**src/rtl/sobel_pkg.sv**
```systemverilog
// Shared types for the Sobel pixel-stream front end.
package sobel_pkg;

  typedef logic [7:0] pixel_t;

  typedef enum logic [1:0] {
    StIdle,
    StStream,
    StGap,
    StDrain
  } stream_state_e;

endpackage

```
**src/rtl/sobel_raster_counter.sv**
```systemverilog
// Column/row raster counter with a linear address kept in step, so no multiplier is needed.
module sobel_raster_counter #(
  parameter int unsigned IMG_WIDTH  = 8,
  parameter int unsigned IMG_HEIGHT = 8,
  parameter int unsigned ADDR_W     = $clog2(IMG_WIDTH * IMG_HEIGHT)
) (
  input  logic              clk,
  input  logic              rst,
  input  logic              clear,
  input  logic              advance,
  output logic              last_col,
  output logic              last_pixel,
  output logic [ADDR_W-1:0] addr
);

  localparam int unsigned ColW = $clog2(IMG_WIDTH);
  localparam int unsigned RowW = $clog2(IMG_HEIGHT);

  logic [ColW-1:0]   col_q, col_d;
  logic [RowW-1:0]   row_q, row_d;
  logic [ADDR_W-1:0] addr_q, addr_d;
  logic              last_row;

  assign last_col   = (col_q == ColW'(IMG_WIDTH - 1));
  assign last_row   = (row_q == RowW'(IMG_HEIGHT - 1));
  assign last_pixel = last_col & last_row;
  assign addr       = addr_q;

  always_comb begin
    col_d  = col_q;
    row_d  = row_q;
    addr_d = addr_q;
    if (clear) begin
      col_d  = '0;
      row_d  = '0;
      addr_d = '0;
    end else if (advance) begin
      if (last_col) begin
        col_d = '0;
        row_d = last_row ? '0 : row_q + RowW'(1);
      end else begin
        col_d = col_q + ColW'(1);
      end
      addr_d = last_pixel ? '0 : addr_q + ADDR_W'(1);
    end
  end

  always_ff @(posedge clk) begin
    if (rst) begin
      col_q  <= '0;
      row_q  <= '0;
      addr_q <= '0;
    end else begin
      col_q  <= col_d;
      row_q  <= row_d;
      addr_q <= addr_d;
    end
  end

endmodule

```
**src/rtl/sobel_frame_streamer.sv**
```systemverilog
// Reads one raster frame from a synchronous RAM and streams it to the Sobel detector.
// Optional inter-row idle gap is compiled in with SOBEL_STREAM_ROW_GAP_EN.
module sobel_frame_streamer
  import sobel_pkg::*;
#(
  parameter int unsigned IMG_WIDTH  = 8,
  parameter int unsigned IMG_HEIGHT = 8,
  parameter int unsigned ROW_GAP    = 2,
  parameter int unsigned ADDR_W     = $clog2(IMG_WIDTH * IMG_HEIGHT)
) (
  input  logic              clk,
  input  logic              rst,
  input  logic              frame_req,
  input  logic              pause,
  output logic              mem_rd_en,
  output logic [ADDR_W-1:0] mem_addr,
  input  pixel_t            mem_rd_data,
  output logic              pix_start,
  output logic              pix_valid,
  output pixel_t            pix_data,
  output logic              frame_done,
  output logic              busy
);

  stream_state_e state_q, state_d;

  logic              issue;
  logic              cnt_clear;
  logic              last_col;
  logic              last_pixel;
  logic [ADDR_W-1:0] cnt_addr;

  // Read pipeline: stage 0 is the RAM access, stage 1 carries returned data.
  logic              mem_rd_en_q;
  logic [ADDR_W-1:0] mem_addr_q;
  logic              last_rd_q;
  logic              rd1_q;
  logic              last1_q;
  logic              pix_valid_q;
  pixel_t            pix_data_q;
  logic              pix_start_q;
  logic              frame_done_q;

`ifdef SOBEL_STREAM_ROW_GAP_EN
  localparam int unsigned GapW = (ROW_GAP > 1) ? $clog2(ROW_GAP) : 1;
  logic [GapW-1:0] gap_cnt_q, gap_cnt_d;
`endif

  sobel_raster_counter #(
    .IMG_WIDTH (IMG_WIDTH),
    .IMG_HEIGHT(IMG_HEIGHT),
    .ADDR_W    (ADDR_W)
  ) u_raster (
    .clk       (clk),
    .rst       (rst),
    .clear     (cnt_clear),
    .advance   (issue),
    .last_col  (last_col),
    .last_pixel(last_pixel),
    .addr      (cnt_addr)
  );

  always_comb begin
    state_d   = state_q;
    issue     = 1'b0;
    cnt_clear = 1'b0;
`ifdef SOBEL_STREAM_ROW_GAP_EN
    gap_cnt_d = gap_cnt_q;
`endif
    unique case (state_q)
      StIdle: begin
        if (frame_req) begin
          state_d   = StStream;
          cnt_clear = 1'b1;
        end
      end
      StStream: begin
        if (!pause) begin
          issue = 1'b1;
          if (last_col) begin
            if (last_pixel) begin
              state_d = StDrain;
            end
`ifdef SOBEL_STREAM_ROW_GAP_EN
            else begin
              state_d   = StGap;
              gap_cnt_d = '0;
            end
`endif
          end
        end
      end
`ifdef SOBEL_STREAM_ROW_GAP_EN
      StGap: begin
        if (gap_cnt_q == GapW'(ROW_GAP - 1)) begin
          state_d = StStream;
        end else begin
          gap_cnt_d = gap_cnt_q + GapW'(1);
        end
      end
`endif
      // Leave one cycle after frame_done so busy drops after the last pixel.
      StDrain: begin
        if (frame_done_q) begin
          state_d = StIdle;
        end
      end
      default: state_d = StIdle;
    endcase
  end

  always_ff @(posedge clk) begin
    if (rst) begin
      state_q <= StIdle;
`ifdef SOBEL_STREAM_ROW_GAP_EN
      gap_cnt_q <= '0;
`endif
    end else begin
      state_q <= state_d;
`ifdef SOBEL_STREAM_ROW_GAP_EN
      gap_cnt_q <= gap_cnt_d;
`endif
    end
  end

  always_ff @(posedge clk) begin
    if (rst) begin
      mem_rd_en_q  <= 1'b0;
      mem_addr_q   <= '0;
      last_rd_q    <= 1'b0;
      rd1_q        <= 1'b0;
      last1_q      <= 1'b0;
      pix_valid_q  <= 1'b0;
      pix_data_q   <= '0;
      pix_start_q  <= 1'b0;
      frame_done_q <= 1'b0;
    end else begin
      mem_rd_en_q  <= issue;
      if (issue) begin
        mem_addr_q <= cnt_addr;
      end
      last_rd_q    <= issue & last_pixel;
      rd1_q        <= mem_rd_en_q;
      last1_q      <= last_rd_q;
      pix_valid_q  <= rd1_q;
      frame_done_q <= last1_q;
      if (rd1_q) begin
        pix_data_q <= mem_rd_data;
      end
      if (rd1_q) begin
        pix_start_q <= 1'b1;
      end else if (frame_done_q) begin
        pix_start_q <= 1'b0;
      end
    end
  end

  assign mem_rd_en  = mem_rd_en_q;
  assign mem_addr   = mem_addr_q;
  assign pix_valid  = pix_valid_q;
  assign pix_data   = pix_data_q;
  assign pix_start  = pix_start_q;
  assign frame_done = frame_done_q;
  assign busy       = (state_q != StIdle);

  ap_params: assert property (@(posedge clk) (IMG_WIDTH >= 3) && (IMG_HEIGHT >= 3) && (ROW_GAP >= 1));

endmodule

```
**config.mk**
```make
export PLATFORM = asap7
export DESIGN_NAME = sobel_frame_streamer
export DESIGN_NICKNAME = d
export VERILOG_FILES = /design/src/rtl/sobel_pkg.sv /design/src/rtl/sobel_raster_counter.sv /design/src/rtl/sobel_frame_streamer.sv
export SDC_FILE = /design/constraint.sdc
export NUM_CORES = 1
export LEC_CHECK = 0
export BUFFER_PORTS_ARGS = -buffer_cell BUFx2_ASAP7_75t_R
export CORE_MARGIN = 2
export CORE_UTILIZATION = 37
export CORNER = BC
export DETAILED_ROUTE_END_ITERATION = 12
export GPL_ROUTABILITY_DRIVEN = 0
export PLACE_DENSITY = 0.66
export SYNTH_ARGS = -nofsm -noshare
export SYNTH_HDL_FRONTEND = slang
export SYNTH_HIERARCHICAL = 1
export SYNTH_MINIMUM_KEEP_SIZE = 0
export SYNTH_SLANG_ARGS = --single-unit
export TNS_END_PERCENT = 30
```
**constraint.sdc**
```tcl
# times in ps, capacitances in fF
create_clock -name clk -period 520 [get_ports clk]
set_input_delay 52 -clock clk [delete_from_list [all_inputs] [get_ports clk]]
set_output_delay 52 -clock clk [all_outputs]
set_load 10 [all_outputs]
```
==> impl_results.md, run 1 <==
* Post-Syn Nets at 166
* Port bufs at 30
* Slew of the pin with the lowest slew margin at 103 ps
* CP max FO at 13
* Clock sink count at 35
* Fin crit period at 232 ps
* Cell row count at 27
* Total number of vias at 1285
* Die Wd at 11.5 um
* CTS resizes at 0
* Number of vias per cell at 5.35
* Register area share after synthesis at 49.2%
* Max-Cap Viols at 0
* Ports at 31
* Initial Util at 38.5%
* Setup TNS at 0 ps
* WL/cell at 1.49 um
* Distinct cells, synth at 25
* RSZ-0062 raised after global routing: false
* WL final at 358 um
* Largest net degree at the start of global routing at 20
* Hold-fix buffers at CTS at 0
* Die Y-Extent at 11.5 um
* Post-synth top area share at 49.2%
* Dpl ws at 279 ps
* GRT Residual Overflow at 0
* First-pass GRT wire length at 583 um
* Starting DRT DRC Count at 38
* M3 usage in global routing at 5.36%
* DRC at 0
* GR M4 Demand/Resource at 1.85%
* Gr busiest metal: M2
* Core area at 53.9 um^2
* Slew HR at 67.7%
* Final hold vios at 0
* Root buffer cell: BUFx2
* Hold Crit Depth at 2
* Die area at 132 um^2
* Gr usage total at 3.37%
* Final Cycle Share at 44.6%
* Post-DP HPWL at 273 um
* Worst-Skew Late Latency at 39 ps
* M2 Track Usage GR at 8.06%
* ANT cells at 0
* Routed Antenna Nets at 0
* YS warnings at 33
* Placed Cells at 232
* Worst Skew at 4.00 ps
* Area growth, synth to finish at 18.0%
* Max Slew Vio Count at 0
* Postcts setup bufs at 0
* FF-to-FF End: u_raster/row_q[0]
* Worst EP required at 550 ps
* CTS Buffer Depth at 2
* Cell area after synthesis at 20.8 um^2
* Fmax achieved at 4310 MHz
* Pwr Density at 7540 mW/mm^2
* R2r setup slk at 288 ps
* Syn Area/Cell at 0.135 um^2
* CP arrival at 262 ps
* Commonest cells after routing, fill and taps aside: BUFx2, DFFHQNx1, INVx1
* Crit Path Category: register to register
* Share of cells above drive strength 1 at 41.4%
* Fin nets at 197
* Final Setup Violations at 0
* Post-Synthesis Cells at 154
* Fin cells at 240
* Crit start category: register
* Static leakage at 0.0147 uW
* Commonest non-fill, non-tap cell in the layout: BUFx2
* Vias in the first global route at 1253
* Layout Utilization at 45.4%
* CTS tree: done
* HP Start: rst
* Leading area contributor after synthesis: DFFHQNx1
* Register-to-Register Path Depth at 6
* CTS clk-pin slew, worst paths at 26 ps
* DRT Pass-1 Iters at 2
* H-tree depth at 2
* Reg2reg start: state_q[0]
* Worst Setup End Kind: register
* Hold crit path type: input pin to register
* CTS buffer count at 5
* Synth top area cells: DFFHQNx1, OA211x2, INVx1
* IR drop worst, VDD at 1100 uV
* Final Power at 185 uW
* Hold endpoint: rd1_q
* Status: finished clean
* Post-route worst setup slack at 288 ps
* Number of synthesized register bits at 35
-- sequential cells by signal, indices dropped and copies added (netlist names) --
| signal | cells |
|---|---|
| rd1_q | 1 |
| u_raster/addr | 6 |
| state_q | 2 |
| frame_done | 1 |
| pix_data | 8 |
| last1_q | 1 |
| pix_start | 1 |
| pix_valid | 1 |
| mem_rd_en | 1 |
| u_raster/row_q | 3 |
| mem_addr | 6 |
| u_raster/col_q | 3 |
| last_rd_q | 1 |
-- metrics by stage --
stage | hold WS (ps) | instance area, um^2
floorplan | 32.4 | 20.8
global placement | 33.2 | 23.9
detailed placement | 33.4 | 23.9
CTS | 22.9 | 24.5
global route | 22.5 | 24.5
finish | 23.4 | 24.5
-- layer usage --
metal,routed length [um],part of all wire (%)
M7,0,0
M5,13,3.6
M2,169,47
M4,31,8.7
M6,0,0
M3,144,40
-- worst max-delay path, cell delays in order, from the launching register on --
cell      delay [ps]
DFFHQNx1          65
INVx5             13
AND3x1            45
INVx2             21
OR3x4             39
XOR2x2            25
AND2x2            14
-- how the worst max path moves through the flow --
| stage | from | end |
|---|---|---|
| final | state_q[0] | u_raster/row_q[0] |
| after global routing | state_q[0] | u_raster/row_q[0] |
| after CTS | state_q[0] | u_raster/row_q[0] |
| after detailed placement | pause | u_raster/row_q[2] |
| after global placement | pause | u_raster/row_q[2] |
| after floorplan | state_q[0] | u_raster/row_q[2] |
-- final cells by class --
cell class                 count  area, um^2
fill                         282        29.4
timing repair buffer          30        2.19
tap                           54        1.57
clock buffer                   6       0.437
multi-input combinational     82        8.53
clock inverter                 2       0.146
sequential                    35        10.2
inverter                      31        1.43
-- synthesized netlist by cell type --
| cell | number |
|---|---|
| OA21x2 | 6 |
| OR3x1 | 2 |
| NAND2x1 | 11 |
| OR2x6 | 1 |
| XNOR2x2 | 3 |
| AND3x1 | 10 |
| XOR2x2 | 2 |
| INVx2 | 1 |
| INVx1 | 29 |
| NOR2x1 | 7 |
| AND3x2 | 1 |
| DFFHQNx1 | 35 |
| OR5x1 | 2 |
| AO21x1 | 1 |
| OR2x2 | 1 |
| OAI21x1 | 3 |
| AND2x2 | 7 |
| OA211x2 | 14 |
| OR3x4 | 2 |
| OR4x1 | 7 |
| AND5x1 | 2 |
| BUFx6f | 2 |
| INVx5 | 1 |
| BUFx2 | 3 |
| BUFx3 | 1 |
-- where the power goes --
group / internal, uW / total [uW] / switching, uW
clock network: 17.5 / 52.2 / 34.7
logic: 9.72 / 25.3 / 15.6
registers: 104 / 107 / 2.85
-- logic make-up (layout without fill, tap and decap cells) --
kind of cell,after synthesis,count (layout),share of synthesized area (%)
AND/OR/NAND/NOR,53,53,24.3
flip-flops,35,35,49.2
AO/OA/AOI/OAI,24,24,12.9
buffers and inverters,37,69,9.76
XOR/XNOR,5,5,3.86
No activity file was read; power rests on OpenSTA's default activity.
==> inputs of run 2 (changes only) <==
--- a/config.mk
+++ b/config.mk
@@ -5,13 +5,14 @@
 export SDC_FILE = /design/constraint.sdc
 export NUM_CORES = 1
 export LEC_CHECK = 0
+export ABC_AREA = 1
 export BUFFER_PORTS_ARGS = -buffer_cell BUFx2_ASAP7_75t_R
 export CORE_MARGIN = 2
 export CORE_UTILIZATION = 37
 export CORNER = BC
 export DETAILED_ROUTE_END_ITERATION = 12
 export GPL_ROUTABILITY_DRIVEN = 0
-export PLACE_DENSITY = 0.66
+export PLACE_DENSITY = 0.65
 export SYNTH_ARGS = -nofsm -noshare
 export SYNTH_HDL_FRONTEND = slang
 export SYNTH_HIERARCHICAL = 1
==> constraint.sdc (replaced) <==
# times in ps, capacitances in fF
create_clock -name clk -period 240 [get_ports clk]
set_input_delay 24 -clock clk [delete_from_list [all_inputs] [get_ports clk]]
set_output_delay 24 -clock clk [all_outputs]
set_load 10 [all_outputs]
==> impl_results.md, run 2 <==
* Status: finished clean
* M2 wire length at 146 um
* Core area at 59.6 um^2
* Top FF cell, synth: DFFHQNx1
* DRC at 0
* Worst Setup End Kind: register
* Max Slew Vio Count at 0
* DRT Pass-1 Iters at 2
* FF-to-FF End: u_raster/addr[5]
* Distinct cells, synth at 25
* Port bufs at 30
* IR drop worst, VDD at 3640 uV
* Final Power at 439 uW
* Combinational power share at 10.0%
* Worst-Skew Late Latency at 39 ps
* CTS buffer count at 5
* Worst EP required at 267 ps
* Crit Path Category: register to register
* H-tree depth at 2
* Cell area after synthesis at 23.4 um^2
* Die Wd at 12.0 um
* Worst path bufs/invs at 2
* Hold crit path type: input pin to register
* Number of synthesized register bits at 35
* M3 wire length at 155 um
* Synth top area cells: DFFHQNx1, NAND3x1, NOR2x1
* Setup TNS at 0 ps
* Slowest CP cell: DFFHQNx1
* First-pass GRT wire length at 605 um
* Clock Power Share at 38.5%
* M4 wire length at 29 um
* Initial Util at 39.2%
* Die Y-Extent at 12.0 um
* Reg2reg start: state_q[0]
* Post-Synthesis Cells at 172
* Slew HR at 67.2%
* Max-Cap Viols at 0
* Ports at 31
* CTS clk-pin slew, worst paths at 25 ps
* Hold Crit Depth at 2
* ANT cells at 0
* GRT Residual Overflow at 0
* Post-route worst setup slack at 32.2 ps
* Total number of vias at 1398
* Post-DP HPWL at 285 um
* Register-to-Register Path Depth at 7
* Dpl ws at 37.3 ps
* Switching power at 114 uW
* Pwr Density at 15700 mW/mm^2
* Cell row count at 28
* HP Start: mem_rd_data[2]
* Fmax achieved at 4810 MHz
* Int Pwr at 325 uW
* Worst setup path start: state_q[0]
* CP peak stage delay at 59 ps
* CTS Buffer Depth at 2
* Leading area contributor after synthesis: DFFHQNx1
* Register area share after synthesis at 43.6%
* Hold endpoint: pix_data[2]
* Fin nets at 221
* YS warnings at 33
* Area growth, synth to finish at 19.7%
* CP delay by family, top: simple AND/OR/NAND/NOR gates
* Final Cycle Share at 86.6%
* Register area at 10.2 um^2
* Post-Syn Nets at 184
* Slew of the pin with the lowest slew margin at 105 ps
* Footprint of the multi-input gates at 10.9 um^2
* RSZ-0062 raised after global routing: false
* Max reg flops at 8
* Static leakage at 0.0162 uW
* Vias in the first global route at 1280
* Cell Chain, Critical Path: INVx4 -> NAND2x2 -> NOR2x2 -> AND3x4 -> INVx3 -> OAI21x1 -> AOI21x1
* Starting DRT DRC Count at 51
* Root buffer cell: BUFx2
* Asr flop ratio synth at 0%
* Synth cell count leaders: DFFHQNx1, INVx1, NOR2x1, NAND2x1, NAND3x1
* Post-synth top area share at 43.6%
* Number of vias per cell at 5.26
* Most common cell in the netlist: DFFHQNx1
* CTS tree: done
* R2r setup slk at 32 ps
* WL final at 360 um
* CP arrival at 235 ps
* Layout Utilization at 47.0%
* Gr usage total at 3.41%
* Syn Area/Cell at 0.136 um^2
* CTS resizes at 0
* Die area at 143 um^2
* Seq pwr share at 51.6%
* Sw Share at 25.9%
* Crit start category: register
* WL/cell at 1.35 um
* Share of cells above drive strength 1 at 34.3%
* Final Setup Violations at 0
* Worst Skew at 3.23 ps
* CP max FO at 10
* Largest net degree at the start of global routing at 18
* Routed Antenna Nets at 0
* Clock sink count at 35
* Commonest cells after routing, fill and taps aside: BUFx2, DFFHQNx1, INVx1
* Fillcell total at 315
* Fin crit period at 208 ps
* Final hold vios at 0
* Commonest non-fill, non-tap cell in the layout: BUFx2
## run 2: logic make-up (layout without fill, tap and decap cells)
kind of cell | count (synthesis) | count (layout) | synth area share [%]
AND/OR/NAND/NOR | 59 | 59 | 28.0
AO/OA/AOI/OAI | 34 | 34 | 16.7
flip-flops | 35 | 35 | 43.6
buffers and inverters | 41 | 79 | 9.60
XOR/XNOR | 3 | 3 | 2.06
## run 2: final cells by class
cell class / instances / area share (%)
Clock inverter: 2 / 0.521
Tap cell: 56 / 5.83
Clock buffer: 6 / 2.86
Multi-Input combinational cell: 96 / 39.1
Timing Repair Buffer: 36 / 9.38
Inverter: 35 / 5.89
Sequential cell: 35 / 36.5
## run 2: through the flow
step / area [um^2] / hold WS, ps / std cells
global route: 28.0 / 0.0280 / 266
floorplan: 23.4 / 20.6 / 172
finish: 28.0 / 2.90 / 266
detailed placement: 26.6 / 33.1 / 252
CTS: 27.6 / 0.0511 / 260
global placement: 26.6 / 33.0 / 252
## run 2: worst reg2reg max path, delay by kind of cell, from the launching register on
family / cells / stage delay, ps
DFF: 1 / 59
AOI/OAI and AO/OA: 2 / 41
and+or+nand+nor: 3 / 79
buffers and inverters: 2 / 18
## run 2: power by group through the flow
stage	combinational (uW)	sequential [uW]	clock [uW]
2_1_floorplan	35.4	235	0
3_3_place_gp	42.0	235	0
3_5_place_dp	42.0	235	0
4_1_cts	42.1	227	172
5_1_grt	45.8	227	179
6_report	43.8	226	169
## run 2: how the worst max path moves through the flow
stage | end | cells after the start
2_1_floorplan | u_raster/addr[3] | 8
3_3_place_gp | u_raster/addr[5] | 7
3_5_place_dp | u_raster/addr[5] | 7
4_1_cts | u_raster/addr[5] | 7
5_1_grt | u_raster/addr[4] | 7
6_report | u_raster/addr[5] | 7
## run 2: metal layers
| metal | track usage (%) | share of wire, % | vias to the layer above |
|---|---|---|---|
| M7 | 0 | 0 | - |
| M6 | 0 | 0 | 0 |
| M5 | 1.76 | 8.1 | 0 |
| M4 | 1.77 | 8.1 | 31 |
| M3 | 5.89 | 43 | 62 |
| M2 | 7.46 | 41 | 693 |
| M1 | - | - | 612 |
## run 2: repair_timing
action / 4_1_cts / 5_1_grt
setup buffers: 0 / 0
hold buffers: 0 / 6
hold endpoints to repair: 0 / 6
==> inputs of run 3 (changes only) <==
--- a/config.mk
+++ b/config.mk
@@ -6,12 +6,14 @@
 export NUM_CORES = 1
 export LEC_CHECK = 0
 export ABC_AREA = 1
+export ABC_CLOCK_PERIOD_IN_PS = 240
 export BUFFER_PORTS_ARGS = -buffer_cell BUFx2_ASAP7_75t_R
 export CORE_MARGIN = 2
 export CORE_UTILIZATION = 37
 export CORNER = BC
 export DETAILED_ROUTE_END_ITERATION = 12
 export GPL_ROUTABILITY_DRIVEN = 0
+export GPL_TIMING_DRIVEN = 0
 export PLACE_DENSITY = 0.65
 export SYNTH_ARGS = -nofsm -noshare
 export SYNTH_HDL_FRONTEND = slang
==> impl_results.md, run 3 (synthesized netlist as in run 2, its figures left out) <==
* Final Cycle Share at 87.2%
* RSZ-0062 raised after global routing: false
* DRT Pass-1 Iters at 2
* M3 wire length at 160 um
* Hold crit path type: input pin to register
* Final Setup Violations at 0
* CP max FO at 9
* CTS Buffer Depth at 2
* Hold Crit Depth at 3
* Crit Path Category: register to register
* CTS tree: done
* Port bufs at 29
* ANT cells at 0
* CTS resizes at 0
* CP arrival at 235 ps
* Fin nets at 221
* Pwr Density at 14700 mW/mm^2
* Worst EP required at 266 ps
* Cell row count at 28
* FF-to-FF End: u_raster/addr[5]
* Commonest non-fill, non-tap cell in the layout: BUFx2
* Number of vias per cell at 5.03
* M4 wire length at 20 um
* Area growth, synth to finish at 19.5%
* Post-route worst setup slack at 30.6 ps
* CP peak stage delay at 59 ps
* Fillcell total at 311
* Post-DP HPWL at 286 um
* Share of cells above drive strength 1 at 34.3%
* Hold endpoint: state_q[1]
* Slowest CP cell: DFFHQNx1
* Static leakage at 0.0164 uW
* Root buffer cell: BUFx2
* Fin crit period at 209 ps
* Slew HR at 80.6%
* Routed Antenna Nets at 0
* Area after DPL at 27.1 um^2
* H-tree depth at 2
* Cell Chain, Critical Path: INVx4 -> NAND2x2 -> NOR2x2 -> BUFx4f -> AND3x4 -> INVx3 -> OAI21x1 -> AOI21x1
* Fmax achieved at 4780 MHz
* Final hold vios at 0
* Status: finished clean
* Worst Skew at 2.93 ps
* Vias in the first global route at 1304
* Hold-fix buffers at CTS at 1
* R2r setup slk at 31 ps
* HP Start: frame_req
* WL/cell at 1.32 um
* Slew of the pin with the lowest slew margin at 62.0 ps
* M2 wire length at 140 um
* Starting DRT DRC Count at 33
* Worst-Skew Late Latency at 37 ps
* Reg2reg start: state_q[0]
* Max reg flops at 8
* Postcts setup bufs at 0
* Ports at 31
* Total number of vias at 1339
* Final Instance Area at 27.9 um^2
* Clock sink count at 35
* Setup TNS at 0 ps
* IR drop worst, VDD at 3470 uV
* Register-to-Register Path Depth at 8
* Core area at 59.6 um^2
* Crit start category: register
* Die Wd at 12.0 um
* Gr usage total at 3.16%
* DRC at 0
* Max Slew Vio Count at 0
* CTS buffer count at 5
* Max-Cap Viols at 0
* GRT Residual Overflow at 0
* First-pass GRT wire length at 563 um
* Dpl ws at 31.4 ps
* Die area at 143 um^2
* Die Y-Extent at 12.0 um
* Largest net degree at the start of global routing at 11
* CTS clk-pin slew, worst paths at 22 ps
* WL final at 351 um
* Commonest cells after routing, fill and taps aside: BUFx2, DFFHQNx1, INVx1
* Initial Util at 39.2%
* Worst Setup End Kind: register
run 3: metal layers:
| metal | vias to the layer above | track usage, % | share of wire [%] |
|---|---|---|---|
| M6 | 0 | 0 | 0 |
| M1 | 612 | - | - |
| M3 | 44 | 5.98 | 46 |
| M4 | 35 | 1.26 | 5.7 |
| M5 | 0 | 2.08 | 8.5 |
| M7 | - | 0 | 0 |
| M2 | 648 | 6.24 | 40 |
run 3: final cells by class:
cell class | count | area, um^2 | share of cell area (%)
flip-flops and latches | 35 | 10.2 | 36.5
well taps | 56 | 1.63 | 5.84
clock buffers | 8 | 0.744 | 2.66
multi-input cells | 96 | 10.9 | 39.1
inverters | 35 | 1.65 | 5.89
plain buffers | 6 | 0.598 | 2.14
repair buffers | 30 | 2.19 | 7.82
run 3: report_power, final:
part	switching [uW]	total [uW]	internal [uW]
logic	29.5	44.6	15.1
clock network	72.5	139	66.7
registers	3.18	226	223
total	105	410	304
run 3: worst max path at each step:
stage	start	endpoint	cells after the start
detailed placement	state_q[0]	u_raster/addr[3]	8
global placement	state_q[0]	u_raster/addr[3]	8
CTS	state_q[0]	u_raster/addr[5]	8
floorplan	state_q[0]	u_raster/addr[3]	8
finish	state_q[0]	u_raster/addr[5]	8
global route	state_q[0]	u_raster/addr[5]	8
run 3: per-stage QoR:
step	hold slack [ps]	utilization, %	total power [uW]	cells
after floorplan	20.6	-	270	172
after global placement	32.9	45.5	280	257
after detailed placement	33.2	45.5	280	257
after CTS	1.34	46.9	412	266
after global routing	0.823	46.9	420	266
final	2.26	46.9	410	266
run 3: worst max-delay path: cells and delay by family (launching register included):
| kind | cells | cell delay [ps] |
|---|---|---|
| DFF | 1 | 59 |
| and+or+nand+nor | 3 | 57 |
| AOI/OAI and AO/OA | 2 | 40 |
| buffers and inverters | 3 | 38 |
